### config.mk
export PLATFORM = ihp-sg13g2
export DESIGN_NAME = calc2_port_driver
export DESIGN_NICKNAME = d
export VERILOG_FILES = /design/src/rtl/calc2_port_driver.sv
export SDC_FILE = /design/constraint.sdc
export NUM_CORES = 1
export LEC_CHECK = 0
export ABC_AREA = 1
export ABC_CLOCK_PERIOD_IN_PS = 1600
export BUFFER_PORTS_ARGS = -buffer_cell sg13g2_buf_2
export CORE_UTILIZATION = 52
export DETAILED_ROUTE_END_ITERATION = 12
export PLACE_DENSITY = 0.82
export SETUP_SLACK_MARGIN = 0.02
export SLEW_MARGIN = 0
export SYNTH_ARGS = -nofsm -noshare
export SYNTH_HDL_FRONTEND = slang
export SYNTH_SLANG_ARGS = --single-unit
### constraint.sdc
create_clock -name c_clk -period 1.6 [get_ports c_clk]
set_input_delay 0 -clock c_clk [delete_from_list [all_inputs] [get_ports c_clk]]
set_output_delay 0 -clock c_clk [all_outputs]
set_load 0.01 [all_outputs]
### src/rtl/calc2_port_driver.sv
// Drives one calc2 port: accepts requests, issues them over two cycles with a tag, and matches responses.
// Optional per-tag response timeout enabled by defining CALC2_DRV_TIMEOUT_EN.
module calc2_port_driver (
  input  logic        c_clk,
  input  logic        reset,
  input  logic        in_valid,
  output logic        in_ready,
  input  logic [3:0]  in_cmd,
  input  logic [31:0] in_op1,
  input  logic [31:0] in_op2,
  output logic [3:0]  req_cmd_out,
  output logic [31:0] req_data_out,
  output logic [1:0]  req_tag_out,
  input  logic [1:0]  resp_in,
  input  logic [31:0] resp_data_in,
  input  logic [1:0]  resp_tag_in,
  output logic        rsp_valid,
  output logic [1:0]  rsp_status,
  output logic [31:0] rsp_data,
  output logic [1:0]  rsp_tag,
  output logic [2:0]  outstanding,
  output logic        err_spurious
);

  typedef enum logic [1:0] {IDLE, ISSUE1, ISSUE2} state_t;

  state_t      state;
  logic [3:0]  busy;
  logic [31:0] op2_q;
  logic        accept;
  logic [1:0]  free_tag;
  logic [3:0]  alloc_set;
  logic        resp_hit;
  logic        resp_spur;
  logic [3:0]  resp_clr;
  logic [3:0]  to_clr;
  logic        to_fire;
  logic [1:0]  to_tag;
  logic [3:0]  busy_next;

  function automatic logic [2:0] popcount4(input logic [3:0] v);
    return {2'b00, v[0]} + {2'b00, v[1]} + {2'b00, v[2]} + {2'b00, v[3]};
  endfunction

  assign in_ready = (state == IDLE) && (busy != 4'hf) && !reset;
  assign accept   = in_valid && in_ready;

  // NOTE: every variable assigned in always_comb gets a default first, so no latch is inferred.
  always_comb begin
    free_tag = 2'd0;
    for (int i = 3; i >= 0; i--) begin
      if (!busy[i]) free_tag = 2'(i);
    end
  end

  // Allocation and response matching both look at the registered busy vector, so a freed tag is reusable only next cycle.
  assign alloc_set = accept ? (4'b0001 << free_tag) : 4'b0000;
  assign resp_hit  = (resp_in != 2'b00) && busy[resp_tag_in];
  assign resp_spur = (resp_in != 2'b00) && !busy[resp_tag_in];
  assign resp_clr  = resp_hit ? (4'b0001 << resp_tag_in) : 4'b0000;

`ifdef CALC2_DRV_TIMEOUT_EN
  logic [7:0] cnt [4];
  logic [3:0] expired;

  // A real response owns the rsp slot; expired tags wait, lowest tag first.
  always_comb begin
    expired = 4'b0000;
    to_fire = 1'b0;
    to_tag  = 2'd0;
    for (int i = 0; i < 4; i++) begin
      expired[i] = busy[i] && (cnt[i] == 8'hff) && !resp_clr[i];
    end
    for (int i = 3; i >= 0; i--) begin
      if (expired[i]) to_tag = 2'(i);
    end
    to_fire = !resp_hit && (expired != 4'b0000);
  end

  assign to_clr = to_fire ? (4'b0001 << to_tag) : 4'b0000;

  always_ff @(posedge c_clk) begin
    for (int i = 0; i < 4; i++) begin
      if (reset)                           cnt[i] <= 8'd0;
      else if (alloc_set[i])               cnt[i] <= 8'd0;
      else if (busy[i] && cnt[i] != 8'hff) cnt[i] <= cnt[i] + 8'd1;
    end
  end
`else
  assign to_fire = 1'b0;
  assign to_tag  = 2'd0;
  assign to_clr  = 4'b0000;
`endif

  assign busy_next = (busy & ~resp_clr & ~to_clr) | alloc_set;

  // NOTE: all state here uses non-blocking assignments so every register samples pre-edge values.
  always_ff @(posedge c_clk) begin
    if (reset) begin
      state        <= IDLE;
      busy         <= 4'b0000;
      op2_q        <= 32'd0;
      req_cmd_out  <= 4'd0;
      req_data_out <= 32'd0;
      req_tag_out  <= 2'd0;
      rsp_valid    <= 1'b0;
      rsp_status   <= 2'b00;
      rsp_data     <= 32'd0;
      rsp_tag      <= 2'd0;
      outstanding  <= 3'd0;
      err_spurious <= 1'b0;
    end else begin
      busy        <= busy_next;
      outstanding <= popcount4(busy_next);
      rsp_valid   <= 1'b0;

      if (resp_hit) begin
        rsp_valid  <= 1'b1;
        rsp_status <= resp_in;
        rsp_data   <= resp_data_in;
        rsp_tag    <= resp_tag_in;
      end else if (to_fire) begin
        rsp_valid  <= 1'b1;
        rsp_status <= 2'b11;
        rsp_data   <= 32'd0;
        rsp_tag    <= to_tag;
      end

      if (resp_spur) err_spurious <= 1'b1;

      unique case (state)
        IDLE: begin
          req_cmd_out  <= 4'd0;
          req_data_out <= 32'd0;
          req_tag_out  <= 2'd0;
          if (accept) begin
            op2_q        <= in_op2;
            req_cmd_out  <= in_cmd;
            req_data_out <= in_op1;
            req_tag_out  <= free_tag;
            state        <= ISSUE1;
          end
        end
        ISSUE1: begin
          req_cmd_out  <= 4'd0;
          req_data_out <= op2_q;
          state        <= ISSUE2;
        end
        ISSUE2: begin
          req_cmd_out  <= 4'd0;
          req_data_out <= 32'd0;
          req_tag_out  <= 2'd0;
          state        <= IDLE;
        end
        default: state <= IDLE;
      endcase
    end
  end

endmodule

Word-level counts from Yosys, hierarchy flattened
Index checks and enable logic that the tools add are counted.

storage, ports and cells
  register bits after elaboration = 117
  bits of input ports = 107
  output and inout port bits = 80
  word-level logic and storage cells = 59

operators by class
  add/subtract/negate cells = 3
  $lt $le $gt $ge = 1
  eq/ne operators = 4
  shift operators = 2
  mux-type cells = 20
  bitwise logic cells = 3
  reductions and logical operators = 14

operator list
  operator             number
  $pmux 32 s3          1
  $mux 32              2
  $mux 2               8
  $mux 4               3
  $pmux 2 s2           2
  $pmux 4 s2           1
  $shl 1x2->4 const A  2
  $reduce_bool 2->1    3
  $logic_and 1x1->1    5
  $and 4x4->4          1
  $ne 4x4->1 const B   1
  $not 4->4            1
  $or 4x4->4           1
  $add 2x1->3          1
  $add 3x1->3          1
  $lt 2x3->1 const B   1
  $reduce_bool 3->1    1
  $add 1x1->2          1
  $bmux 1 s2           1
  $eq 2x1->1 const B   1
  $eq 2x2->1 const B   1
  $logic_not 1->1      2
  $logic_not 2->1      1
  $mux 1               2
  3 further kinds      3

Logic depth before layout (Yosys ltp)
Gate-level depths: netlist of run 1.

  word-level depth = 10
  mapped depth = 16
  gate-level depth less buffers = 14

Worst setup path before layout of run 1
Ideal clock, no wire load.

  kind = register to register
  start = register state[1]
  end = register outstanding[0]
  library setup time = 0.121 ns
  arrival time = 1.076 ns
  required time = 1.479 ns
  setup slack = 0.403 ns
  stages on the path, launching flop included = 15
  path buffers = 1
  clock period less this slack = 1.197 ns
  cell sequence = dfrbpq_1 buf_4 inv_1 nand3b_1 nor3_2 nand2_1 nor2_2 inv_1 nand2_1 nand2_1 nand2_1 nand2_1 nand3_1 nand2_1 nor2_1

between the ends
  cells in the longest elaborated chain, start to end = 9

ends and longest elaborated chain
  element                            line  RTL
  start, declared                    27    state_t state;
  start signal, assigned             100   state <= IDLE;
  start signal, assigned             141   state <= ISSUE1;
  start signal, assigned             147   state <= ISSUE2;
  $logic_not 2->1 *                  45    assign in_ready = (state == IDLE) && (busy != 4'hf) && !reset;
  $logic_and 1x1->1 * (2 in series)  45
  $logic_and 1x1->1 *                46    assign accept = in_valid && in_ready;
  $mux 4 *                           57    assign alloc_set = accept ? (4'b0001 << free_tag) : 4'b0000;
  $or 4x4->4 *                       95    assign busy_next = (busy & ~resp_clr & ~to_clr) | alloc_set;
  $add 1x1->2                        42    return {2'b00, v[0]} + {2'b00, v[1]} + {2'b00, v[2]} + {2'b00, v[3]};
  $add 2x1->3                        42
  $add 3x1->3 *                      42
  end signal, assigned               114   outstanding <= popcount4(busy_next);
  end, declared                      21    output logic [2:0] outstanding,

Every way passes the cells marked *; elsewhere a longest branch is shown, timed or not.
A chain may end at the register's enable or synchronous reset.

Worst setup path after layout of run 1
  start = register busy[1]
  end = register outstanding[0]

between the ends
  cells in the longest elaborated chain, start to end = 10

ends and longest elaborated chain
  element                       line  RTL
  start, declared               28    logic [3:0] busy;
  start signal, assigned        113   busy <= busy_next;
  $bmux 1 s2                    58    assign resp_hit = (resp_in != 2'b00) && busy[resp_tag_in];
  $mux 1 (implied by the code)  58
  $logic_and 1x1->1             58
  $mux 4                        60    assign resp_clr = resp_hit ? (4'b0001 << resp_tag_in) : 4'b0000;
  $not 4->4                     95
  $and 4x4->4                   95
  $or 4x4->4 *                  95
  $add 1x1->2                   42
  $add 2x1->3                   42
  $add 3x1->3 *                 42

Every way passes the cells marked *; elsewhere a longest branch is shown, timed or not. The select of a mux whose other input is x is not followed.

==> results of run 1 <==
-- cells in the mapped netlist (2+ instances only) --
library cell       n
sg13g2_o21ai_1   131
sg13g2_dfrbpq_1  117
sg13g2_a21oi_1   110
sg13g2_inv_1      81
sg13g2_nand2_1    66
sg13g2_buf_1      40
sg13g2_nor2_1     22
sg13g2_nand3_1     8
sg13g2_buf_4       4
sg13g2_nor2b_1     3
sg13g2_buf_2       2
sg13g2_nand3b_1    2
sg13g2_nor3_1      2
-- what timing repair did --
| item | in CTS | in global routing |
|---|---|---|
| endpoints found under the setup margin | 0 | 16 |
| hold buffers | 106 | 0 |
| hold endpoints to repair | 111 | 0 |
| setup buffers | 0 | 5 |
| resized for setup | 0 | 4 |
-- routing by layer --
layer   part of all wire  global-route usage  wire [µm]  vias to the layer above
Metal5                 0                   0          0                        -
Metal1                 -                   -          -                     2911
Metal3              0.40              0.1755      11110                      289
Metal2              0.53              0.3415      14640                     2698
Metal4             0.075             0.01557       2079                        0
-- state kept, by name (all words and copies together) (netlist names) --
register      flops
busy              4
err_spurious      1
rsp_tag           2
req_cmd_out       4
rsp_valid         1
req_data_out     32
state             2
outstanding       3
op2_q            32
rsp_data         32
req_tag_out       2
rsp_status        2
-- where the power goes --
part / switching (mW) / internal (mW) / total, mW
Combinational: 0.313 / 0.318 / 0.632
Sequential: 0.0476 / 4.11 / 4.16
Clock: 0.925 / 1.50 / 2.43
-- through the flow --
step | setup slack, ns | util
final | 0.1529 | 0.8334
after global routing | 0.01051 | 0.8334
after CTS | 0.1197 | 0.8308
after detailed placement | 0.1440 | 0.6830
after global placement | 0.2531 | 0.6830
after floorplan | 0.4034 | -
-- critical path, cell delays in order, from the launching register on --
cell	delay, ns
sg13g2_dfrbpq_1	0.22
sg13g2_nand2_1	0.08
sg13g2_nor2_1	0.12
sg13g2_nor3_2	0.07
sg13g2_buf_1	0.10
sg13g2_nand3b_1	0.07
sg13g2_nor2b_1	0.19
sg13g2_nand2_1	0.12
sg13g2_nand2_1	0.09
sg13g2_nand2_1	0.08
sg13g2_nand3_1	0.07
sg13g2_nand2_1	0.06
sg13g2_nor2_1	0.06
-- cell type report --
type	instances	share of cell area
timing repair buffer	359	0.2621
tie	117	0.05689
multi-input combinational	352	0.2056
clock buffer	49	0.05738
sequential	117	0.3840
clock inverter	11	0.004012
inverter	82	0.03003
-- how the worst max path moves through the flow --
| stage | slack (ns) | depth (start not counted) | endpoint |
|---|---|---|---|
| floorplan | 0.40 | 14 | outstanding[0] |
| global route | 0.01 | 14 | outstanding[0] |
| global placement | 0.25 | 8 | op2_q[12] |
| detailed placement | 0.14 | 8 | op2_q[15] |
| CTS | 0.12 | 8 | op2_q[13] |
| finish | 0.15 | 12 | outstanding[0] |
-- cell families (layout without fill, tap and decap cells) --
group | after synthesis | in the layout | share of synthesized area
AOI/OAI and AO/OA | 243 | 243 | 0.2300
buffers and inverters | 128 | 501 | 0.08470
DFF | 117 | 117 | 0.5959
other | 1 | 117 | 0.0007546
and+or+nand+nor | 109 | 109 | 0.08866
==> run_summary.xml, run 1 <==
<?xml version="1.0" encoding="UTF-8"?>
<metrics>
  <group name="sta">
    <metric name="fin_skew" unit="ns">0.01440</metric>
    <metric name="max_clock_freq" unit="MHz">691.0</metric>
    <metric name="max_slew.worst_pin.slew" unit="ns">0.2439</metric>
    <metric name="finalHoldViolCount" unit="">0</metric>
    <metric name="period_share" unit="">0.9044</metric>
    <metric name="worst_relative_slew_slack" unit="">0.9027</metric>
    <metric name="report.final.setup_viol" unit="">0</metric>
    <metric name="timing_max_transition_violations_final" unit="">0</metric>
    <metric name="rsz_0062_raised_after_global_routing" unit="">yes</metric>
    <metric name="max_fanout_violation_count" unit="">1</metric>
    <metric name="timing.setup.tns" unit="ns">0</metric>
    <metric name="fin_hold_ws" unit="ns">0.1035</metric>
    <metric name="final.min_clock_period" unit="ns">1.447</metric>
  </group>
  <group name="die">
    <metric name="overall_die_height" unit="µm">171</metric>
    <metric name="die_w" unit="µm">171</metric>
    <metric name="initial_util" unit="">0.5371</metric>
    <metric name="design.portCount" unit="">187</metric>
    <metric name="fp-row-count" unit="">35</metric>
    <metric name="nWellTaps" unit="">0</metric>
    <metric name="floorplan.core_area" unit="µm²">17910</metric>
    <metric name="design.die.area" unit="µm²">29240</metric>
  </group>
  <group name="cells_and_area">
    <metric name="layout.filler_cells" unit="">648</metric>
    <metric name="most-common-layout-cells" unit="">sg13g2_buf_2 (190), sg13g2_o21ai_1 (131), sg13g2_dfrbpq_1 (117), sg13g2_tiehi (117), sg13g2_a21oi_1 (110)</metric>
    <metric name="layout.cells.most_common" unit="">sg13g2_buf_2</metric>
    <metric name="antenna_cells_inserted" unit="">0</metric>
    <metric name="finish.cell_count_without_fillers" unit="">1087</metric>
    <metric name="multi_input_area" unit="µm²">3068</metric>
    <metric name="ff_latch_area" unit="µm²">5732</metric>
    <metric name="post_route_cells_drive_above_1_share" unit="">0.2245</metric>
    <metric name="final_design_area_no_fill" unit="µm²">14930</metric>
    <metric name="design.final.nets" unit="">1185</metric>
    <metric name="syn2layout_area_growth" unit="%">55.18</metric>
  </group>
  <group name="global_routing">
    <metric name="antenna_found_initial" unit="">0</metric>
    <metric name="grt_max_degree" unit="">17</metric>
    <metric name="total_overflow_reported_by_the_global_router" unit="">0</metric>
    <metric name="first_pass_grt_wire_length" unit="mm">42.26</metric>
    <metric name="total_routing_resource_utilization_after_global_routing" unit="">0.1281</metric>
    <metric name="grt_pass1_vias" unit="">6010</metric>
  </group>
  <group name="clock_network">
    <metric name="cts_made_buffers" unit="">49</metric>
    <metric name="tritoncts_num_sinks" unit="">117</metric>
    <metric name="cts_tree" unit="">built</metric>
    <metric name="path_clk_slew" unit="ns">0.03</metric>
    <metric name="clock_latency" unit="ns">0.43</metric>
    <metric name="cts-htree-levels" unit="">5</metric>
    <metric name="clock_tree_root_buffer_cell" unit="">sg13g2_buf_4</metric>
    <metric name="ctsLongestPathBuffers" unit="">3</metric>
  </group>
  <group name="power_and_ir_drop">
    <metric name="post-layout-total-power" unit="mW">7.220</metric>
    <metric name="power.leakage" unit="nW">317.7</metric>
    <metric name="vdd_ir_drop_max" unit="mV">9.994</metric>
    <metric name="power.density" unit="nW/µm²">483.7</metric>
  </group>
  <group name="worst_setup_path">
    <metric name="worst_ep_arrival_time" unit="ns">1.75</metric>
    <metric name="reg2reg_slack" unit="ns">0.15</metric>
    <metric name="start_to_end_type_of_the_worst_setup_path" unit="">flip-flop to flip-flop</metric>
    <metric name="timing.rr.end" unit="">outstanding[0]</metric>
    <metric name="rr_worst_depth" unit="">12</metric>
    <metric name="path_max_fanout" unit="">5</metric>
    <metric name="startpoint_type" unit="">flip-flop</metric>
    <metric name="end_kind" unit="">flip-flop</metric>
    <metric name="critical_path.reg2reg.startpoint" unit="">busy[1]</metric>
    <metric name="cp-startpoint" unit="">busy[1]</metric>
    <metric name="critPathRequiredTime" unit="ns">1.90</metric>
  </group>
  <group name="synthesis">
    <metric name="yosys_warnings" unit="">1</metric>
    <metric name="post-synth-top-area-fraction" unit="">0.5959</metric>
    <metric name="post_synth.cell_area_avg" unit="µm²">16.08</metric>
    <metric name="post_synth_instance_area" unit="µm²">9618</metric>
    <metric name="post-synth-top-area-cell" unit="">sg13g2_dfrbpq_1</metric>
    <metric name="ys_seq_area_frac" unit="">0.5959</metric>
    <metric name="synthesis.instances" unit="">598</metric>
    <metric name="synth_seq_cells" unit="">117</metric>
    <metric name="yosys_most_used_dff" unit="">sg13g2_dfrbpq_1</metric>
    <metric name="synth_cell_type_count" unit="">23</metric>
    <metric name="post_synth_main_area_contributors" unit="">sg13g2_dfrbpq_1 (60%), sg13g2_o21ai_1 (12%), sg13g2_a21oi_1 (10%), sg13g2_nand2_1 (5.0%), sg13g2_inv_1 (4.6%)</metric>
  </group>
  <group name="min_path">
    <metric name="hold_wc_startpoint" unit="">reset</metric>
    <metric name="worstHoldPathType" unit="">input port to flip-flop</metric>
    <metric name="min_delay_path_depth" unit="">3</metric>
    <metric name="worstHoldEndpoint" unit="">req_cmd_out[1]</metric>
  </group>
  <group name="route">
    <metric name="route.detailed.drc" unit="">0</metric>
    <metric name="route.antenna.remaining_nets" unit="">0</metric>
    <metric name="vias" unit="">5898</metric>
    <metric name="wl_per_cell" unit="µm">25.61</metric>
    <metric name="dr.first_iter.drc_count" unit="">451</metric>
    <metric name="viasPerCell" unit="">5.426</metric>
    <metric name="detail_route.first_pass.iterations" unit="">4</metric>
    <metric name="wirelength" unit="mm">27.83</metric>
  </group>
  <group name="run_status">
    <metric name="status" unit="">finished, violations left</metric>
    <metric name="violations" unit="">max-fanout violations</metric>
  </group>
  <group name="place">
    <metric name="globalplace.congestion" unit="">0.5477</metric>
    <metric name="hpwlAfterDp" unit="mm">17.52</metric>
    <metric name="cell_area_after_placement" unit="µm²">12230</metric>
    <metric name="place.port_buffers" unit="">186</metric>
    <metric name="place_inst" unit="">916</metric>
  </group>
  <group name="flow_run">
    <metric name="drv.max_cap_violation_count" unit="">0</metric>
  </group>
</metrics>
Note: power is estimated with default switching activity, not from simulation.
==> run 2: changes to the inputs <==
--- a/config.mk
+++ b/config.mk
@@ -7,5 +7,5 @@
 export LEC_CHECK = 0
 export ABC_AREA = 1
-export ABC_CLOCK_PERIOD_IN_PS = 1600
+export ABC_CLOCK_PERIOD_IN_PS = 1400
 export BUFFER_PORTS_ARGS = -buffer_cell sg13g2_buf_2
 export CORE_UTILIZATION = 52
@@ -13,5 +13,5 @@
 export PLACE_DENSITY = 0.82
 export SETUP_SLACK_MARGIN = 0.02
-export SLEW_MARGIN = 0
+export SLEW_MARGIN = 20
 export SYNTH_ARGS = -nofsm -noshare
 export SYNTH_HDL_FRONTEND = slang
==> constraint.sdc (replaced) <==
create_clock -name c_clk -period 1.4 [get_ports c_clk]
set_input_delay 0.28 -clock c_clk [delete_from_list [all_inputs] [get_ports c_clk]]
set_output_delay 0.28 -clock c_clk [all_outputs]
set_load 0.01 [all_outputs]
==> run 2 against run 1 <==
Compared with the run above:
- the run still ends with max-fanout violations unresolved
- clock power is 12% higher
- combinational power is 17% lower
- sequential share of layout area is 4.7 points higher
- total power is 11% higher
- worst hold slack worse by 0.081 ns
- routed wire length is 20% lower
- global-route usage is 2.6 points lower
- setup slack worse by 0.071 ns
- clock skew is 0.0068 ns lower
- critical endpoint is now op2_q[20]
- highest routed layer is now Metal5
==> run_summary.xml, run 2 (same netlist as run 1, synthesis figures left out) <==
<?xml version="1.0" encoding="UTF-8"?>
<metrics>
  <group name="die">
    <metric name="fp-row-count" unit="">35</metric>
    <metric name="die_w" unit="µm">171</metric>
    <metric name="floorplan.core_area" unit="µm²">17910</metric>
    <metric name="design.die.area" unit="µm²">29240</metric>
    <metric name="initial_util" unit="">0.5371</metric>
    <metric name="nWellTaps" unit="">0</metric>
    <metric name="design.portCount" unit="">187</metric>
    <metric name="overall_die_height" unit="µm">171</metric>
  </group>
  <group name="cells_and_area">
    <metric name="antenna_cells_inserted" unit="">0</metric>
    <metric name="multi_input_area" unit="µm²">3068</metric>
    <metric name="syn2layout_area_growth" unit="%">38.39</metric>
    <metric name="post_route_cells_drive_above_1_share" unit="">0.2606</metric>
    <metric name="ff_latch_area" unit="µm²">5737</metric>
    <metric name="layout.filler_cells" unit="">799</metric>
    <metric name="final_design_area_no_fill" unit="µm²">13310</metric>
    <metric name="most-common-layout-cells" unit="">sg13g2_buf_2 (198), sg13g2_o21ai_1 (131), sg13g2_tiehi (117), sg13g2_dfrbpq_1 (114), sg13g2_a21oi_1 (110)</metric>
    <metric name="design.final.nets" unit="">1084</metric>
    <metric name="layout.cells.most_common" unit="">sg13g2_buf_2</metric>
    <metric name="largestRegisters" unit="">op2_q (32), req_data_out (32), rsp_data (32)</metric>
    <metric name="postLayoutCoreUtil" unit="">0.7433</metric>
  </group>
  <group name="place">
    <metric name="cell_area_after_placement" unit="µm²">12340</metric>
    <metric name="hpwlAfterDp" unit="mm">17.68</metric>
    <metric name="globalplace.congestion" unit="">0.5649</metric>
    <metric name="place.port_buffers" unit="">186</metric>
  </group>
  <group name="sta">
    <metric name="max_slew.worst_pin.slew" unit="ns">0.2053</metric>
    <metric name="report.final.setup_viol" unit="">0</metric>
    <metric name="final.min_clock_period" unit="ns">1.318</metric>
    <metric name="rsz_0062_raised_after_global_routing" unit="">yes</metric>
    <metric name="worst_relative_slew_slack" unit="">0.9181</metric>
    <metric name="period_share" unit="">0.9414</metric>
    <metric name="max_clock_freq" unit="MHz">758.7</metric>
    <metric name="fin_skew" unit="ns">0.007562</metric>
    <metric name="max_fanout_violation_count" unit="">1</metric>
    <metric name="timing_max_transition_violations_final" unit="">0</metric>
    <metric name="finalHoldViolCount" unit="">0</metric>
  </group>
  <group name="global_routing">
    <metric name="grt_max_degree" unit="">17</metric>
    <metric name="total_routing_resource_utilization_after_global_routing" unit="">0.1025</metric>
    <metric name="total_overflow_reported_by_the_global_router" unit="">0</metric>
    <metric name="first_pass_grt_wire_length" unit="mm">34.25</metric>
    <metric name="grt_pass1_vias" unit="">5329</metric>
    <metric name="antenna_found_initial" unit="">0</metric>
  </group>
  <group name="worst_setup_path">
    <metric name="path_max_fanout" unit="">8</metric>
    <metric name="startpoint_type" unit="">flip-flop</metric>
    <metric name="start_to_end_type_of_the_worst_setup_path" unit="">flip-flop to flip-flop</metric>
    <metric name="critPathRequiredTime" unit="ns">1.70</metric>
    <metric name="worst_ep_arrival_time" unit="ns">1.62</metric>
    <metric name="reg2reg_slack" unit="ns">0.08</metric>
    <metric name="end_kind" unit="">flip-flop</metric>
  </group>
  <group name="clock_network">
    <metric name="cts_made_buffers" unit="">49</metric>
    <metric name="clock_latency" unit="ns">0.42</metric>
    <metric name="cts_tree" unit="">built</metric>
    <metric name="path_clk_slew" unit="ns">0.04</metric>
    <metric name="ctsLongestPathBuffers" unit="">3</metric>
    <metric name="tritoncts_num_sinks" unit="">117</metric>
    <metric name="cts-htree-levels" unit="">5</metric>
    <metric name="post_cts.repair.setup_buffers" unit="">0</metric>
    <metric name="clock_tree_root_buffer_cell" unit="">sg13g2_buf_4</metric>
  </group>
  <group name="route">
    <metric name="viasPerCell" unit="">5.195</metric>
    <metric name="vias" unit="">5122</metric>
    <metric name="dr.first_iter.drc_count" unit="">297</metric>
    <metric name="detail_route.first_pass.iterations" unit="">4</metric>
    <metric name="wirelength" unit="mm">22.29</metric>
    <metric name="route.antenna.remaining_nets" unit="">0</metric>
    <metric name="route.detailed.drc" unit="">0</metric>
    <metric name="wl_per_cell" unit="µm">22.61</metric>
  </group>
  <group name="flow_run">
    <metric name="drv.max_cap_violation_count" unit="">0</metric>
  </group>
  <group name="min_path">
    <metric name="worstHoldPathType" unit="">input port to flip-flop</metric>
  </group>
  <group name="power_and_ir_drop">
    <metric name="power.density" unit="nW/µm²">601.6</metric>
    <metric name="power.leakage" unit="nW">375.8</metric>
    <metric name="vdd_ir_drop_max" unit="mV">9.946</metric>
  </group>
  <group name="run_status">
    <metric name="violations" unit="">max-fanout violations</metric>
    <metric name="status" unit="">finished, violations left</metric>
  </group>
</metrics>
-- run 2: report_power, final --
part,internal (mW),switching [mW]
clock,1.72,1.02
combinational,0.215,0.307
sequential,4.70,0.0518
-- run 2: final cells by class --
cell class	count	area share
flip-flops and latches	117	0.4310
multi-input cells	352	0.2305
repair buffers	258	0.1722
clock buffers	49	0.06434
tie cells	117	0.06380
clock inverters	11	0.004498
inverters	82	0.03367
-- run 2: timing repair --
| action | CTS | global route |
|---|---|---|
| resized for setup | 0 | 4 |
| endpoints found under the hold margin | 0 | 3 |
| hold buffers | 0 | 3 |
| setup endpoints to repair | 0 | 16 |
-- run 2: worst paths after layout --
| check | from | endpoint | cells after the start |
|---|---|---|---|
| setup / recovery | state[0] | op2_q[20] | 7 |
| hold / removal | in_op2[11] | op2_q[11] | 3 |
| setup reg to reg | state[0] | op2_q[20] | 7 |
| hold reg to reg | rsp_data[6] | rsp_data[6] | 2 |
-- run 2: worst max-delay path, cell delays in order, from the launching register on --
cell and delay, ns:
sg13g2_dfrbpq_1 0.20, sg13g2_nand3b_1 0.16, sg13g2_nor3_2 0.16, sg13g2_buf_2 0.17, sg13g2_buf_2 0.14, sg13g2_buf_1 0.17, sg13g2_buf_1 0.12, sg13g2_a21oi_1 0.07
-- run 2: layer usage --
metal   vias up  global-route usage  wire length (µm)
Metal1     2725                   -                 -
Metal3      136              0.1640             10200
Metal4        2            0.002180               623
Metal5        -                   0                 5
Metal2     2259              0.2532             11470
-- run 2: stage by stage --
stage	power (mW)	hold slack, ns	TNS [ns]	instances	worst slack, ns
finish	8.008	0.02288	0	986	0.08199
global route	8.292	0.0004190	-0.0007183	986	-0.0007183
CTS	8.011	0.008820	0	983	0.08598
detailed placement	5.300	0.2788	-1.825	923	-0.09581
global placement	5.276	0.2742	0	923	0.005858
floorplan	5.042	0.2869	0	714	0.08298
==> run 3: changes to the inputs <==
--- a/config.mk
+++ b/config.mk
@@ -9,4 +9,5 @@
 export ABC_CLOCK_PERIOD_IN_PS = 1400
 export BUFFER_PORTS_ARGS = -buffer_cell sg13g2_buf_2
+export CORE_ASPECT_RATIO = 1.75
 export CORE_UTILIZATION = 52
 export DETAILED_ROUTE_END_ITERATION = 12
==> constraint.sdc (replaced) <==
create_clock -name c_clk -period 1.4 [get_ports c_clk]
set_input_delay 0.14 -clock c_clk [delete_from_list [all_inputs] [get_ports c_clk]]
set_output_delay 0.14 -clock c_clk [all_outputs]
set_load 0.01 [all_outputs]
==> run 3 against run 2 <==
Compared with the run above:
- the run still ends with max-fanout violations unresolved
- critical endpoint is now outstanding[1]
- clock skew rose by 0.0063 ns
- highest routed layer unchanged
- largest power group is now clock
- worst hold slack got worse by 0.016 ns
- count of clock-buffer cells in the layout unchanged
==> run_summary.xml, run 3 (same netlist as run 1, synthesis figures left out) <==
<?xml version="1.0" encoding="UTF-8"?>
<metrics>
  <group name="global_routing">
    <metric name="grt_pass1_vias" unit="">6026</metric>
    <metric name="grt_max_degree" unit="">17</metric>
    <metric name="total_overflow_reported_by_the_global_router" unit="">0</metric>
    <metric name="first_pass_grt_wire_length" unit="mm">44.98</metric>
    <metric name="total_routing_resource_utilization_after_global_routing" unit="">0.1385</metric>
    <metric name="antenna_found_initial" unit="">0</metric>
  </group>
  <group name="sta">
    <metric name="timing_max_transition_violations_final" unit="">0</metric>
    <metric name="max_slew.worst_pin.slew" unit="ns">0.2064</metric>
    <metric name="fin_skew" unit="ns">0.01384</metric>
    <metric name="max_fanout_violation_count" unit="">1</metric>
    <metric name="rsz_0062_raised_after_global_routing" unit="">yes</metric>
    <metric name="final_critical_path_setup_slack" unit="ns">0.04184</metric>
    <metric name="report.final.setup_viol" unit="">0</metric>
    <metric name="period_share" unit="">0.9701</metric>
    <metric name="final.min_clock_period" unit="ns">1.358</metric>
    <metric name="fin_hold_ws" unit="ns">0.006958</metric>
    <metric name="timing.setup.tns" unit="ns">0</metric>
    <metric name="finalHoldViolCount" unit="">0</metric>
    <metric name="worst_relative_slew_slack" unit="">0.9177</metric>
    <metric name="max_clock_freq" unit="MHz">736.3</metric>
  </group>
  <group name="route">
    <metric name="detail_route.first_pass.iterations" unit="">4</metric>
    <metric name="wirelength" unit="mm">30.24</metric>
    <metric name="vias" unit="">6176</metric>
    <metric name="viasPerCell" unit="">5.750</metric>
    <metric name="wl_per_cell" unit="µm">28.15</metric>
    <metric name="route.antenna.remaining_nets" unit="">0</metric>
    <metric name="route.detailed.drc" unit="">0</metric>
    <metric name="dr.first_iter.drc_count" unit="">419</metric>
  </group>
  <group name="cells_and_area">
    <metric name="syn2layout_area_growth" unit="%">60.48</metric>
    <metric name="layout.filler_cells" unit="">557</metric>
    <metric name="design.final.nets" unit="">1172</metric>
    <metric name="finish.cell_count_without_fillers" unit="">1074</metric>
    <metric name="most-common-layout-cells" unit="">sg13g2_buf_2 (194), sg13g2_o21ai_1 (131), sg13g2_tiehi (117), sg13g2_dfrbpq_1 (116), sg13g2_a21oi_1 (109)</metric>
    <metric name="antenna_cells_inserted" unit="">0</metric>
    <metric name="post_route_cells_drive_above_1_share" unit="">0.2421</metric>
    <metric name="postLayoutCoreUtil" unit="">0.8498</metric>
    <metric name="largestRegisters" unit="">op2_q (32), req_data_out (32), rsp_data (32)</metric>
    <metric name="final_design_area_no_fill" unit="µm²">15440</metric>
    <metric name="layout.cells.most_common" unit="">sg13g2_buf_2</metric>
  </group>
  <group name="power_and_ir_drop">
    <metric name="clkPwrFrac" unit="">0.466</metric>
    <metric name="p_switching" unit="mW">1.833</metric>
    <metric name="post-layout-total-power" unit="mW">10.30</metric>
    <metric name="share_seq_of_total_power" unit="">0.463</metric>
    <metric name="combinationalPowerShare" unit="">0.070</metric>
    <metric name="vdd_ir_drop_max" unit="mV">15.84</metric>
    <metric name="power_report.internal_total" unit="mW">8.467</metric>
    <metric name="netSwitchingFraction" unit="">0.1779</metric>
    <metric name="power.leakage" unit="nW">333.4</metric>
    <metric name="power.density" unit="nW/µm²">667.3</metric>
  </group>
  <group name="worst_setup_path">
    <metric name="end_kind" unit="">flip-flop</metric>
    <metric name="timing.rr.end" unit="">outstanding[1]</metric>
    <metric name="start_to_end_type_of_the_worst_setup_path" unit="">flip-flop to flip-flop</metric>
    <metric name="critical_path.reg2reg.startpoint" unit="">busy[1]</metric>
    <metric name="rr_worst_depth" unit="">10</metric>
    <metric name="critPathRequiredTime" unit="ns">1.63</metric>
    <metric name="crit_path_end" unit="">outstanding[1]</metric>
    <metric name="startpoint_type" unit="">flip-flop</metric>
    <metric name="cp-startpoint" unit="">busy[1]</metric>
    <metric name="path_max_fanout" unit="">5</metric>
    <metric name="worst_ep_arrival_time" unit="ns">1.59</metric>
    <metric name="reg2reg_slack" unit="ns">0.04</metric>
  </group>
  <group name="die">
    <metric name="design.die.area" unit="µm²">29620</metric>
    <metric name="fp-row-count" unit="">47</metric>
    <metric name="floorplan.core_area" unit="µm²">18160</metric>
    <metric name="design.portCount" unit="">187</metric>
    <metric name="die_w" unit="µm">137.8</metric>
    <metric name="initial_util" unit="">0.5295</metric>
    <metric name="overall_die_height" unit="µm">214.9</metric>
    <metric name="nWellTaps" unit="">0</metric>
  </group>
  <group name="clock_network">
    <metric name="post_cts.repair.setup_buffers" unit="">0</metric>
    <metric name="cts-htree-levels" unit="">5</metric>
    <metric name="ctsLongestPathBuffers" unit="">3</metric>
    <metric name="cts_made_buffers" unit="">49</metric>
    <metric name="cts_tree" unit="">built</metric>
    <metric name="clock_tree_root_buffer_cell" unit="">sg13g2_buf_8</metric>
    <metric name="clock_latency" unit="ns">0.37</metric>
    <metric name="path_clk_slew" unit="ns">0.02</metric>
    <metric name="tritoncts_num_sinks" unit="">117</metric>
  </group>
  <group name="min_path">
    <metric name="worstHoldPathType" unit="">input port to flip-flop</metric>
    <metric name="hold_wc_startpoint" unit="">resp_data_in[25]</metric>
  </group>
  <group name="place">
    <metric name="hpwlAfterDp" unit="mm">18.96</metric>
    <metric name="place_inst" unit="">922</metric>
    <metric name="cell_area_after_placement" unit="µm²">12300</metric>
    <metric name="place.port_buffers" unit="">186</metric>
    <metric name="globalplace.congestion" unit="">0.5905</metric>
    <metric name="dp_slack" unit="ns">-0.02954</metric>
  </group>
  <group name="run_status">
    <metric name="status" unit="">finished, violations left</metric>
    <metric name="violations" unit="">max-fanout violations</metric>
  </group>
  <group name="flow_run">
    <metric name="drv.max_cap_violation_count" unit="">0</metric>
  </group>
</metrics>
[run 3: how the worst min path moves through the flow]
stage                              end  slack [ns]  cells after the start
after CTS                 rsp_data[16]       0.002                      3
after detailed placement  rsp_data[28]        0.28                      2
after floorplan              op2_q[31]        0.24                      2
after global routing      rsp_data[25]      -0.003                      3
after global placement     rsp_data[6]        0.27                      2
final                     rsp_data[25]       0.007                      3
[run 3: routing by layer]
layer / vias up / wire length (µm) / track usage
Metal1: 2897 / - / -
Metal2: 2922 / 16640 / 0.4013
Metal3: 352 / 11130 / 0.1711
Metal4: 5 / 2420 / 0.01750
Metal5: - / 43 / 0
[run 3: layout make-up]
type / count / area (µm²) / share of cell area
multi-input cells: 352 / 3081 / 0.1996
tie cells: 117 / 849.1 / 0.05501
inverters: 82 / 450.0 / 0.02915
repair buffers: 346 / 3758 / 0.2434
clock inverters: 11 / 59.88 / 0.003879
clock buffers: 49 / 1504 / 0.09745
flip-flops and latches: 117 / 5734 / 0.3715
[run 3: worst max-delay path, cell delays in order (launching register included)]
cell	delay (ns)
sg13g2_dfrbpq_1	0.21
sg13g2_nand2_1	0.09
sg13g2_nor2_2	0.06
sg13g2_nor3_2	0.19
sg13g2_nand3b_1	0.16
sg13g2_nor2b_1	0.13
sg13g2_nand2_1	0.06
sg13g2_nand2_1	0.08
sg13g2_nand2_1	0.07
sg13g2_nand3_1	0.10
sg13g2_a21oi_1	0.09
[run 3: what timing repair did]
| item | in CTS | in global routing |
|---|---|---|
| hold endpoints to repair | 90 | 2 |
| endpoints found under the setup margin | 8 | 59 |
| gates resized for setup | 1 | 18 |
| pin swaps | 0 | 1 |
| hold buffers | 90 | 2 |
[run 3: power groups by stage]
stage / Clock (mW) / Sequential (mW) / Combinational (mW)
floorplan: 0 / 4.80 / 0.242
detailed placement: 0 / 4.80 / 0.502
CTS: 4.77 / 4.77 / 0.665
global route: 4.98 / 4.78 / 0.779
global placement: 0 / 4.79 / 0.482
finish: 4.80 / 4.77 / 0.724
